--- config.mk ---
export PLATFORM = asap7
export DESIGN_NAME = navegador_parede
export DESIGN_NICKNAME = d
export VERILOG_FILES = /design/src/rtl/nav_pkg.sv /design/src/rtl/navegador_parede.sv
export SDC_FILE = /design/constraint.sdc
export NUM_CORES = 1
export LEC_CHECK = 0
export ABC_AREA = 1
export BUFFER_PORTS_ARGS = -buffer_cell BUFx2_ASAP7_75t_R
export CAP_MARGIN = 40
export CORE_MARGIN = 2
export CORE_UTILIZATION = 45
export CORNER = BC
export CTS_CLUSTER_SIZE = 30
export DETAILED_ROUTE_END_ITERATION = 6
export PLACE_DENSITY = 0.66
export RECOVER_POWER = 100
export SLEW_MARGIN = 20
export SYNTH_ARGS = -nofsm -noshare
export SYNTH_HDL_FRONTEND = slang
export SYNTH_SLANG_ARGS = --single-unit
export TNS_END_PERCENT = 10
--- constraint.sdc ---
# times in ps, capacitances in fF
create_clock -name clockc3 -period 360 [get_ports clockc3]
set_input_delay 54 -clock clockc3 [delete_from_list [all_inputs] [get_ports clockc3]]
set_output_delay 54 -clock clockc3 [all_outputs]
set_load 5 [all_outputs]
--- src/rtl/nav_pkg.sv ---
// Heading codes, FSM states and rotation helpers shared by the wall-follower
// and the movement unit's orientation decode.
package nav_pkg;

    localparam logic [2:0] ORI_N = 3'b001;
    localparam logic [2:0] ORI_O = 3'b010;
    localparam logic [2:0] ORI_L = 3'b011;
    localparam logic [2:0] ORI_S = 3'b100;

    // Right turns in a row without an advance that mark an enclosed cell.
    localparam logic [2:0] GIROS_TRAP = 3'd4;

    typedef enum logic [2:0] {
        ST_IDLE,
        ST_SENSE,
        ST_TURN_L,
        ST_TURN_R,
        ST_ADVANCE,
        ST_WAIT_DONE,
        ST_FINISHED,
        ST_ERRO
    } nav_state_t;

    // Counter-clockwise quarter turn; unknown codes recover to North.
    function automatic logic [2:0] gira_esq(input logic [2:0] ori);
        case (ori)
            ORI_N:   return ORI_O;
            ORI_O:   return ORI_S;
            ORI_S:   return ORI_L;
            ORI_L:   return ORI_N;
            default: return ORI_N;
        endcase
    endfunction

    // Clockwise quarter turn; unknown codes recover to North.
    function automatic logic [2:0] gira_dir(input logic [2:0] ori);
        case (ori)
            ORI_N:   return ORI_L;
            ORI_L:   return ORI_S;
            ORI_S:   return ORI_O;
            ORI_O:   return ORI_N;
            default: return ORI_N;
        endcase
    endfunction

endpackage

--- src/rtl/navegador_parede.sv ---
// Left-hand wall-follower sequencing the avanco movement unit.
// Optional step budget enabled by defining NAV_STEP_LIMIT_EN.
module navegador_parede
    import nav_pkg::*;
#(
    parameter int         W_PASSOS    = 8,
    parameter logic [2:0] ORIENT_INIT = 3'b001,
    parameter int         MAX_PASSOS  = 200
) (
    input  logic                clockc3,
    input  logic                reset,
    input  logic                start,
    input  logic                sensor_valid,
    input  logic                parede_frente,
    input  logic                parede_esq,
    input  logic                chegou,
    input  logic                mov_done,
    output logic                avancar,
    output logic [2:0]          orientacao,
    output logic [W_PASSOS-1:0] passos,
    output logic                busy,
    output logic                concluido,
    output logic                erro
);

    nav_state_t          state_q, state_d;
    logic [2:0]          ori_q, ori_d;
    logic [W_PASSOS-1:0] passos_q, passos_d;
    logic                conc_q, conc_d;
    logic                erro_q, erro_d;
    logic                virou_q, virou_d;
    logic [2:0]          giros_q, giros_d;
    logic                avancar_q, avancar_d;
    logic [W_PASSOS-1:0] passos_inc;

    assign passos_inc = passos_q + 1'b1;

`ifndef NAV_STEP_LIMIT_EN
    localparam int unused_max_passos = MAX_PASSOS;
`endif

    // NOTE: every variable gets its hold value first, so no branch can infer a latch.
    always_comb begin
        state_d  = state_q;
        ori_d    = ori_q;
        passos_d = passos_q;
        conc_d   = conc_q;
        erro_d   = erro_q;
        virou_d  = virou_q;
        giros_d  = giros_q;

        case (state_q)
            ST_IDLE, ST_FINISHED, ST_ERRO: begin
                if (start) begin
                    state_d  = ST_SENSE;
                    passos_d = '0;
                    conc_d   = 1'b0;
                    erro_d   = 1'b0;
                    giros_d  = '0;
                    virou_d  = 1'b0;
                end
            end
            ST_SENSE: begin
                if (sensor_valid) begin
                    if (chegou) begin
                        state_d = ST_FINISHED;
                        conc_d  = 1'b1;
                    end else if (!parede_esq && !virou_q) begin
                        // Heading updates on the decision edge so it is visible one cycle later.
                        state_d = ST_TURN_L;
                        ori_d   = gira_esq(ori_q);
                        virou_d = 1'b1;
                        giros_d = '0;
                    end else if (!parede_frente) begin
                        state_d = ST_ADVANCE;
                    end else begin
                        state_d = ST_TURN_R;
                        ori_d   = gira_dir(ori_q);
                        giros_d = giros_q + 3'd1;
                    end
                end
            end
            ST_TURN_L: state_d = ST_SENSE;
            ST_TURN_R: begin
                if (giros_q == GIROS_TRAP) begin
                    state_d = ST_ERRO;
                    erro_d  = 1'b1;
                end else begin
                    state_d = ST_SENSE;
                end
            end
            ST_ADVANCE: state_d = ST_WAIT_DONE;
            ST_WAIT_DONE: begin
                if (mov_done) begin
                    state_d = ST_SENSE;
                    if (passos_q != '1) passos_d = passos_inc;
                    virou_d = 1'b0;
                    giros_d = '0;
`ifdef NAV_STEP_LIMIT_EN
                    if (passos_q != '1 && passos_inc == W_PASSOS'(MAX_PASSOS)) begin
                        state_d = ST_ERRO;
                        erro_d  = 1'b1;
                    end
`endif
                end
            end
            default: state_d = ST_IDLE;
        endcase
    end

    assign avancar_d = (state_d == ST_ADVANCE) || (state_d == ST_WAIT_DONE);

    // NOTE: state registers use non-blocking assignments so all flops update together.
    always_ff @(posedge clockc3 or posedge reset) begin
        if (reset) begin
            state_q   <= ST_IDLE;
            ori_q     <= ORIENT_INIT;
            passos_q  <= '0;
            conc_q    <= 1'b0;
            erro_q    <= 1'b0;
            virou_q   <= 1'b0;
            giros_q   <= '0;
            avancar_q <= 1'b0;
        end else begin
            state_q   <= state_d;
            ori_q     <= ori_d;
            passos_q  <= passos_d;
            conc_q    <= conc_d;
            erro_q    <= erro_d;
            virou_q   <= virou_d;
            giros_q   <= giros_d;
            avancar_q <= avancar_d;
        end
    end

    assign avancar    = avancar_q;
    assign orientacao = ori_q;
    assign passos     = passos_q;
    assign concluido  = conc_q;
    assign erro       = erro_q;
    assign busy       = !((state_q == ST_IDLE) || (state_q == ST_FINISHED) || (state_q == ST_ERRO));

endmodule

# After elaboration in Yosys (flattened, before gate mapping)
# Index checks and enable logic that the tools add are counted.
[word_totals]
register_bits = 21
in_bits = 8
elab_cells = 89
[classes]
add_sub_neg = 2
eq_ne = 24
mux = 34
bitwise_logic = 1
reduce_logical = 20
[ops]
columns = ["operator", "count"]
rows = [
  ["3-bit two-way mux", 15],
  ["3-bit one-hot mux with 3 select lines", 3],
  ["3-bit equality test (second input constant)", 8],
  ["8-bit two-way mux", 3],
  ["3-bit one-hot mux with 6 select lines", 1],
  ["2-bit inequality test (second input constant)", 8],
  ["8-bit one-hot mux with 2 select lines", 1],
  ["3-bit by 2-bit equality test with 1-bit output (second input constant)", 4],
  ["4-bit AND reduction", 3],
  ["6-bit AND reduction", 2],
  ["8-bit by 1-bit adder with 8-bit output (second input constant)", 1],
  ["1-bit two-way mux", 8],
  ["8-bit inequality test (second input constant)", 1],
  ["2-bit nonzero test", 4],
  ["3-bit by 1-bit equality test with 1-bit output (second input constant)", 2],
  ["1-bit one-hot mux with 2 select lines", 2],
  ["3-bit by 1-bit adder with 3-bit output (second input constant)", 1],
  ["1-bit logical NOT", 3],
  ["3-bit logical NOT", 1],
  ["1-bit logical OR", 3],
  ["3-bit inequality test (second input constant)", 1],
  ["1-bit one-hot mux with 3 select lines", 1],
  ["3-bit AND reduction", 1],
  ["3-bit nonzero test", 1],
  ["other kinds (3)", 3],
]

# Depth between registers and ports, before layout
# Gate-level depths: netlist of the first run.
[logic_depth]
word_depth = 8
ltp_mapped = 9

# Least setup slack after synthesis of the first run
# No wires, ideal clock.
[synth_path]
path_kind = "flip-flop to flip-flop"
startpoint = "register state_q[0]"
endpoint = "register passos_q[6] (netlist: passos[6])"
setup_time_ps = 15.2
arrival_time_ps = 170.2
path_slack_ps = 174.6
path_stages_with_launch = 8
path_buffers = 0
path_cell_list = "DFFASRHQNx1 INVx2 NAND2x2 NAND2x2 OAI21x1 NOR2x2 NOR2x1 AOI21x1"
[synth_via]
elab_chain_cells = 4
word_cells_on_any_way = 11
classes_between = "6 x eq/ne; 1 x mux; 4 x reduce/logical"
[synth_lines]
columns = ["element", "line", "rtl"]
rows = [
  ["start: declaration", "navegador_parede.sv:26", "nav_state_t state_q, state_d;"],
  ["start signal: assignment", "navegador_parede.sv:125", "state_q <= state_d;"],
  ["3-bit equality test or 3-bit logical NOT (tied branches)", "navegador_parede.sv:52", "case (state_q)"],
  ["3-bit OR reduction", "navegador_parede.sv:52", ""],
  ["2-bit inequality test (no source line) or 2-bit nonzero test (tied branches)", "-", ""],
  ["4-bit AND reduction (no source line)", "-", ""],
  ["end signal: assignment", "navegador_parede.sv:127", "passos_q <= passos_d;"],
  ["end: declaration", "navegador_parede.sv:28", "logic [W_PASSOS-1:0] passos_q, passos_d;"],
]
# Several ways; a longest one is shown, not always the timed one.
# A chain may end at the register's enable or synchronous reset.

# Worst setup path after layout of the first run
[layout_path]
startpoint = "register state_q[0]"
endpoint = "register giros_q[0]"
[layout_via]
elab_chain_cells = 4
word_cells_on_any_way = 14
classes_between = "9 x eq/ne; 1 x mux; 4 x reduce/logical"
[layout_lines]
columns = ["element", "line", "rtl"]
rows = [
  ["3-bit equality test or 3-bit logical NOT (tied branches)", "navegador_parede.sv:52", ""],
  ["3-bit OR reduction", "navegador_parede.sv:52", ""],
  ["2-bit inequality test (no source line) or 3-bit nonzero test (tied branches)", "-", ""],
  ["6-bit AND reduction (no source line)", "-", ""],
  ["end signal: assignment", "navegador_parede.sv:131", "giros_q <= giros_d;"],
  ["end: declaration", "navegador_parede.sv:32", "logic [2:0] giros_q, giros_d;"],
]
# Several ways; a longest one is shown, not always the timed one.

==> metrics.txt, run 1 <==
Synth Area per Inst=0.132 µm²; Final nets=231; Final Hold Fails=0; Inserted Diodes=0; Slew @ Worst Pin=132 ps; vias in the first global route=1,439; peak supply drop=4.89 mV; Vias=1,515; fin util=54.4%; RePlAce Congestion=0.547; H-tree depth=1; WHS Endpoint=state_q[1]; RSZ-0062 raised after global routing=no; Cells on Worst Hold Path=3; Max Slew Vio Count=0; Simple-Gate Fraction of Synth Area=39.4%; Crit path required time=383 ps; I/O pins=23; final antenna-violating net count=0; Reg area=7.96 µm²; initial drt markers=24; filler instances=298; slowest stage delay, CP=57 ps; pre-CTS setup slack=155 ps; Core Box Area=50.0 µm²; library cells used by synthesis=28; DP HPWL=351 µm; wirelength, routed=419 µm; status=completed; root buffer cell=BUFx2; setup bufs post-CTS=0; Setup violations, final=0; hold_buf cts=0; GR Util All Layers=4.18%; clock sink count=21; cell family with most CP delay=simple AND/OR/NAND/NOR gates; setup ws final=118 ps; Clock Tree Buf Depth=2; Sw Pwr=332 µW; clk_skew=2.58 ps; register bit count reported by yosys=21; Comb power frac=66.6%; Sw Share=56.7%; netlist area before placement=23.4 µm²; Worst R2R Start=state_q[0]; share of cells above drive strength 1=22.1%; P_leak=13.2 nW; xor and xnor fraction of the mapped netlist area=2.12%; fin crit period=242 ps; Clk pin slew, worst setup/hold paths=27 ps; Congestion Overflow GR=0; first-pass GRT wire length=679 µm; grt M4 use=1.51%; die area=126 µm²; Pwr Total=587 µW; Num CTS Buffers=3; Max Cap Violations=0; DRC=0; depth of the most critical reg-to-reg path=8; starting density of the core=46.8%; area grow syn2layout=16.2%; worst path bufs/invs=2; grt M2 use=8.65%; Slowest-stage cell, CP=DFFASRHQNx1; largest net degree at the start of global routing=22; largest family of logic cells by synthesized area=simple AND/OR/NAND/NOR gates; Die Span Y=11.2 µm; crit-path cells=INVx1 -> NAND2x1 -> NOR2x1 -> NAND2x1 -> NAND2x1 -> INVx1 -> OAI21x1 -> NAND2x1; placed cell areas=27.3 µm²; WL M4=31 µm; CTS tree=done; P per Cell Area=21,500 nW/µm²; clock share of power=7.2%; Adder-Cell Fraction of Synth Area=0%; Slew headroom=58.7%; Crit Path Category=register to register; Worst Path Arrival=265 ps; M3 wire len=213 µm; M3 Use GR=8.83%; CP Launch Type=register; post-cts sizing count=0; setup_tns=0 ps; M2 wire length=161 µm; final instance area=27.2 µm²; Synth Instances=177; die width=11.2 µm; reg2reg end=giros_q[0]; Reg2Reg Setup Slack=118 ps; crit end category=register; area of the multi-input gates=13.3 µm²; Peak Freq=4140 MHz; Ys Warns=1; total internal power=254 µW; worst skew pair latency=35 ps; hold_sp=chegou; Cell Rows=26; Hold Path Class=primary input to register; final worst-path cycle share=67.2%; sequential element share of the synthesized area=34.0%; drt pass-1 iters=4; WL/cell=1.53 µm; post-synthesis compound-gate area fraction=16.6%; port bufs=22; Reg power frac=26.1%; Crit. Startpoint=state_q[0]; CP dominant cell by count=NAND2x1; CP max FO=6; global route hottest layer=M3; vias per std cell=5.53
[layout by cell type, fill, tap and decap left out, drive strengths merged, types with 2 or more instances in the layout]
cell type	count
AND3	10
BUF	26
NAND2	26
INV	35
DFFASRHQN	21
NOR3	2
AND2	3
OR2	2
AO21	8
TIEHI	21
OAI21	15
AOI21	7
NAND3	13
XOR2	2
NOR2	24
[metal layers]
layer,part of all wire [%],vias to the layer above
M1,-,625
M7,0,-
M2,38,822
M4,7.4,16
M6,0,0
M5,3.1,0
M3,51,52
[worst max path at each step]
| stage | end | slack [ps] | depth (start not counted) |
|---|---|---|---|
| finish | giros_q[0] | 118 | 8 |
| global route | giros_q[2] | 110 | 8 |
| CTS | busy | 126 | 3 |
| detailed placement | passos[6] | 155 | 7 |
| global placement | passos[6] | 155 | 7 |
| floorplan | passos[6] | 175 | 7 |
[tightest hold or removal path: cells and delay by family]
kind	cells	cell delay (ps)
buf+inv	1	15
simple gates	1	9
compound gates	1	9
[power by group through the flow]
stage | Combinational [mW] | Sequential, mW | Clock [mW]
2_1_floorplan | 0.368 | 0.148 | 0
4_1_cts | 0.410 | 0.155 | 0.0438
5_1_grt | 0.409 | 0.156 | 0.0455
3_5_place_dp | 0.409 | 0.157 | 0
3_3_place_gp | 0.407 | 0.157 | 0
6_report | 0.391 | 0.153 | 0.0424
[synth_stat cells]
cell         number  share of area (%)
NAND2x1          20                7.5
NAND3x1          11                7.5
OR4x1             1               0.44
AO21x1            8                3.0
AO32x1            1               0.50
XNOR2x1           1               0.75
NAND3x2           2                2.5
NOR3x1            1               0.68
OA21x2            1               0.44
OR2x2             2               0.75
XOR2x2            2                1.4
NAND2x2           6                3.7
DFFASRHQNx1      21                 34
BUFx6f            1               0.62
AOI21x1           7                3.5
OAI22x1           1               0.62
OAI21x1          15                7.5
OA211x2           1               0.50
OA22x2            1               0.62
INVx3             2               0.62
NOR2x1           19                7.1
INVx2             5                1.2
NOR2x2            5                3.1
INVx1            28                5.2
TIEHIx1           1               0.19
AND3x1           10                3.7
AND2x2            3                1.1
NOR3x2            1                1.2
[cell families after synthesis]
logic type | Yosys count
AOI/OAI and AO/OA | 35
xor gates and xnor gates | 3
buffers and inverters | 36
DFF | 21
other | 1
and+or+nand+nor | 81
[flip-flops by register name (all words and copies together) (netlist names)]
| signal | count |
|---|---|
| state_q | 3 |
| concluido | 1 |
| giros_q | 3 |
| virou_q | 1 |
| erro | 1 |
| passos | 8 |
| avancar | 1 |
| orientacao | 3 |
[final cells by class]
| class | instances | area share, % |
|---|---|---|
| Multi-Input combinational cell | 119 | 48.9 |
| Tap cell | 52 | 5.57 |
| Timing Repair Buffer | 22 | 5.89 |
| Inverter | 35 | 5.94 |
| Tie cell | 21 | 3.37 |
| Clock buffer | 4 | 1.07 |
| Sequential cell | 21 | 29.2 |
[metrics by stage]
step | hold WS [ps] | std cells
2_1_floorplan | 38.1 | 197
3_3_place_gp | 39.8 | 270
3_5_place_dp | 40.1 | 270
4_1_cts | 36.7 | 274
5_1_grt | 37.2 | 274
6_report | 37.1 | 274
Power figures use the tool's default switching activity.
==> inputs of run 2 (changes only) <==
--- a/config.mk
+++ b/config.mk
@@ -5,7 +5,7 @@
 export SDC_FILE = /design/constraint.sdc
 export NUM_CORES = 1
 export LEC_CHECK = 0
-export ABC_AREA = 1
+export ABC_AREA = 0
 export BUFFER_PORTS_ARGS = -buffer_cell BUFx2_ASAP7_75t_R
 export CAP_MARGIN = 40
 export CORE_MARGIN = 2
@@ -13,7 +13,7 @@
 export CORNER = BC
 export CTS_CLUSTER_SIZE = 30
 export DETAILED_ROUTE_END_ITERATION = 6
-export PLACE_DENSITY = 0.66
+export PLACE_DENSITY = 0.69
 export RECOVER_POWER = 100
 export SLEW_MARGIN = 20
 export SYNTH_ARGS = -nofsm -noshare
==> constraint.sdc (replaced) <==
# times in ps, capacitances in fF
create_clock -name clockc3 -period 200 [get_ports clockc3]
set_input_delay 30 -clock clockc3 [delete_from_list [all_inputs] [get_ports clockc3]]
set_output_delay 30 -clock clockc3 [all_outputs]
set_load 5 [all_outputs]
==> metrics.txt, run 2 <==
status=completed; final instance area=25.0 µm²; WL M4=32 µm; Peak Freq=5170 MHz; vias per std cell=6.15; placed cell areas=24.7 µm²; RSZ-0062 raised after global routing=no; peak supply drop=6.29 mV; Clock Tree Buf Depth=2; CP Launch Type=register; fin util=57.7%; drt pass-1 iters=3; first-pass GRT wire length=692 µm; P per Cell Area=35,300 nW/µm²; sequential element share of the synthesized area=38.6%; CTS tree=done; final antenna-violating net count=0; netlist area before placement=20.6 µm²; worst skew pair latency=35 ps; register bit count reported by yosys=21; clock sink count=21; CP max FO=6; M3 wire len=220 µm; library cells used by synthesis=38; Final Hold Fails=0; M2 wire length=150 µm; share of cells above drive strength 1=33.5%; Cell Rows=24; Ys Warns=1; Core Box Area=43.4 µm²; Setup violations, final=0; die area=116 µm²; Final nets=215; DP HPWL=340 µm; Main synth FF type=DFFASRHQNx1; Congestion Overflow GR=0; starting density of the core=47.5%; top post-synthesis cells by count=INVx1 (29), DFFASRHQNx1 (21), AND3x1 (13), OR3x1 (13), AO21x1 (8); area grow syn2layout=21.5%; Slew headroom=81.8%; Vias=1,563; most common cell after layout, fill and taps aside=BUFx2; Die Span Y=10.8 µm; WHS=1.69 ps; Crit Path Category=register to primary output; ys async rst share=100%; most frequent cells in the layout=BUFx2 (30), INVx1 (29), DFFASRHQNx1 (21), TIEHIx1 (21), OR3x1 (14); vias in the first global route=1,522; crit end category=primary output; RePlAce Congestion=0.511; final worst-path cycle share=96.8%; Synth Instances=155; setup_tns=0 ps; Max Slew Vio Count=0; Yosys top cell area share=38.6%; Synth Area per Inst=0.133 µm²; Clk pin slew, worst setup/hold paths=27 ps; Max Cap Violations=0; DRC=0; P_leak=12.8 nW; root buffer cell=BUFx2; largest net degree at the start of global routing=14; Worst Path Arrival=164 ps; GR Util All Layers=4.62%; depth of the most critical reg-to-reg path=5; cell with the most instances after synthesis=INVx1; H-tree depth=1; Largest register FFs=8; die width=10.8 µm; Inserted Diodes=0; port bufs=22; initial drt markers=50; WL/cell=1.65 µm; clk_skew=2.85 ps; synth top area cells=DFFASRHQNx1 (39%), INVx1 (6.2%), AND3x1 (5.5%); Crit path required time=170 ps; wirelength, routed=418 µm; Synth area leader=DFFASRHQNx1; Slew @ Worst Pin=58.2 ps; I/O pins=23; filler instances=259; Num CTS Buffers=3; fin crit period=194 ps; Hold Path Class=primary input to asynchronous set/reset pin
[run 2: cell count changes in the layout (fill, tap and decap cells not counted), moves of 6 or more]
cell / delta
NAND2x1: -17
NAND3x1: -10
NOR2x1: -16
OA21x2: +6
OAI21x1: -15
OR3x1: +14
[run 2: cell type report]
cell class	instances	area, µm²	area share (%)
tap	48	1.40	5.59
multi-input combinational	101	10.9	43.7
tie	21	0.919	3.67
timing repair buffer	29	2.19	8.74
inverter	30	1.33	5.30
clock buffer	4	0.292	1.16
sequential	21	7.96	31.8
[run 2: path summary, 6_finish.rpt]
check                                start            end  slack [ps]
worst max-delay path            state_q[0]           busy           6
worst min-delay path                 reset  orientacao[2]           2
worst max register to register  state_q[0]      passos[2]           7
worst min register to register        erro           erro          41
max in group asynchronous            reset           erro         145
min in group clockc3                chegou        avancar          18
[run 2: repair_timing]
item / in CTS / in global routing
setup buffers: 1 / 0
endpoints found under the setup margin: 1 / 1
hold buffers: 0 / 0
resized for setup: 0 / 1
[run 2: routing by layer]
layer  GRT usage (%)  part of all wire (%)  vias up
M5              1.76                   3.6        0
M6                 0                     0        0
M4              1.60                   7.7       14
M2              8.99                    36      866
M3              9.97                    53       67
M7                 0                     0        -
M1                 -                     -      616
[run 2: through the flow]
step                cells  setup slack [ps]  total power [mW]
floorplan             175              24.3             0.720
global placement      249              17.1             0.806
detailed placement    249              13.2             0.814
CTS                   254              5.70             0.894
global route          254              1.71             0.917
finish                254              6.45             0.884
[run 2: power breakdown]
group          switching (mW)  total, mW  internal, mW
combinational           0.306      0.560         0.254
sequential             0.0519      0.248         0.196
clock                  0.0492     0.0761        0.0268
total                   0.408      0.884         0.477
[run 2: cell families (layout without fill, tap and decap cells)]
logic type	count (synthesis)	in the layout	synth area share (%)
AO/OA/AOI/OAI	37	37	20.7
AND/OR/NAND/NOR	60	60	29.6
XOR/XNOR	4	4	3.11
other	1	21	0.212
buffers and inverters	32	63	7.71
flip-flops	21	21	38.6
[run 2: critical path: stages (launching register included)]
cell and delay, ps:
DFFASRHQNx1 61, AND2x2 28, AOI21x1 15, BUFx2 23
==> inputs of run 3 (changes only) <==
--- a/config.mk
+++ b/config.mk
@@ -11,6 +11,7 @@
 export CORE_MARGIN = 2
 export CORE_UTILIZATION = 45
 export CORNER = BC
+export CTS_BUF_LIST = BUFx8_ASAP7_75t_R
 export CTS_CLUSTER_SIZE = 30
 export DETAILED_ROUTE_END_ITERATION = 6
 export PLACE_DENSITY = 0.69
==> metrics.txt, run 3 (same netlist as run 2, synthesis figures left out) <==
depth of the most critical reg-to-reg path=6; CTS tree=done; starting density of the core=47.5%; setup_tns=0 ps; placed cell count=249; RSZ-0062 raised after global routing=no; final antenna-violating net count=0; Max Slew Vio Count=0; vias in the first global route=1,535; Inserted Diodes=0; most frequent cells in the layout=INVx1 (30), BUFx2 (26), DFFASRHQNx1 (21), TIEHIx1 (21); setup ws final=9.66 ps; Hold Path Class=primary input to asynchronous set/reset pin; crit end category=primary output; Slew @ Worst Pin=58.3 ps; cell family with most CP delay=buffers and inverters; vias per std cell=6.19; first-pass GRT wire length=695 µm; Clk pin slew, worst setup/hold paths=12 ps; Congestion Overflow GR=0; Die Span Y=10.8 µm; largest net degree at the start of global routing=14; initial drt markers=43; Num CTS Buffers=3; fin crit period=190 ps; clock sink count=21; area grow syn2layout=22.2%; WP depth=4; DRC=0; die width=10.8 µm; hold_buf cts=0; DP HPWL=340 µm; WL/cell=1.64 µm; wirelength, routed=417 µm; H-tree depth=1; die area=116 µm²; Clock Tree Buf Depth=2; Max Cap Violations=0; pre-CTS setup slack=13.2 ps; Core Box Area=43.4 µm²; Crit path required time=170 ps; Setup violations, final=0; Final Hold Fails=0; Peak Freq=5250 MHz; CP max FO=11; CP Launch Type=register; share of cells above drive strength 1=33.5%; clk_skew=1.24 ps; P_leak=13.0 nW; peak supply drop=6.75 mV; RePlAce Congestion=0.511; Largest register FFs=8; slowest stage delay, CP=43 ps; final worst-path cycle share=95.2%; Crit Path Category=register to primary output; Final nets=215; worst path bufs/invs=2; Slowest-stage cell, CP=DFFASRHQNx1; post-cts sizing count=0; drt pass-1 iters=4; I/O pins=23; setup bufs post-CTS=1; Non-Filler Instances=254; WHS=6.44 ps; crit-path cells=BUFx3 -> NOR2x1 -> AOI21x1 -> BUFx2; P per Cell Area=36,800 nW/µm²; Reg2Reg Setup Slack=10 ps; Vias=1,571; port bufs=22; most common cell after layout, fill and taps aside=INVx1; worst skew pair latency=34 ps; Slew headroom=81.8%; GR Util All Layers=4.60%; root buffer cell=BUFx8; Worst Path Arrival=160 ps; status=completed; Cell Rows=24
-- run 3: worst paths after layout --
| kind | startpoint | endpoint |
|---|---|---|
| max | state_q[2] | busy |
| min | reset | orientacao[2] |
| max reg2reg | state_q[1] | passos[5] |
| min reg2reg | erro | erro |
| max in group asynchronous | reset | erro |
| min in group clockc3 | chegou | avancar |
-- run 3: cell type report --
| cell class | instances | area (µm²) |
|---|---|---|
| repair buffers | 29 | 2.16 |
| multi-input cells | 101 | 10.8 |
| tie cells | 21 | 0.919 |
| clock inverters | 1 | 0.0437 |
| well taps | 48 | 1.40 |
| fillers | 252 | 18.2 |
| flip-flops and latches | 21 | 7.96 |
| inverters | 30 | 1.33 |
| clock buffers | 3 | 0.525 |
-- run 3: through the flow --
step	total power [mW]	util (%)	area, µm²
CTS	0.940	58.5	25.4
detailed placement	0.814	57.0	24.7
finish	0.926	58.0	25.2
global placement	0.806	57.0	24.7
global route	0.960	58.0	25.2
floorplan	0.720	-	21.5
-- run 3: report_power, final --
part	internal, mW	leakage [nW]	total (mW)	switching, mW
Clock	0.0693	0.473	0.120	0.0507
Combinational	0.253	10.3	0.556	0.304
Sequential	0.197	2.25	0.249	0.0522
Total	0.519	13.0	0.926	0.407
-- run 3: routing by layer --
metal | part of all wire [%] | GRT usage (%) | routed length [µm] | vias to the layer above
M1 | - | - | - | 617
M2 | 36 | 9.09 | 152 | 866
M3 | 52 | 9.97 | 218 | 74
M4 | 7.7 | 1.71 | 32 | 14
M5 | 3.4 | 1.43 | 14 | 0
M6 | 0 | 0 | 0 | 0
M7 | 0 | 0 | 0 | -
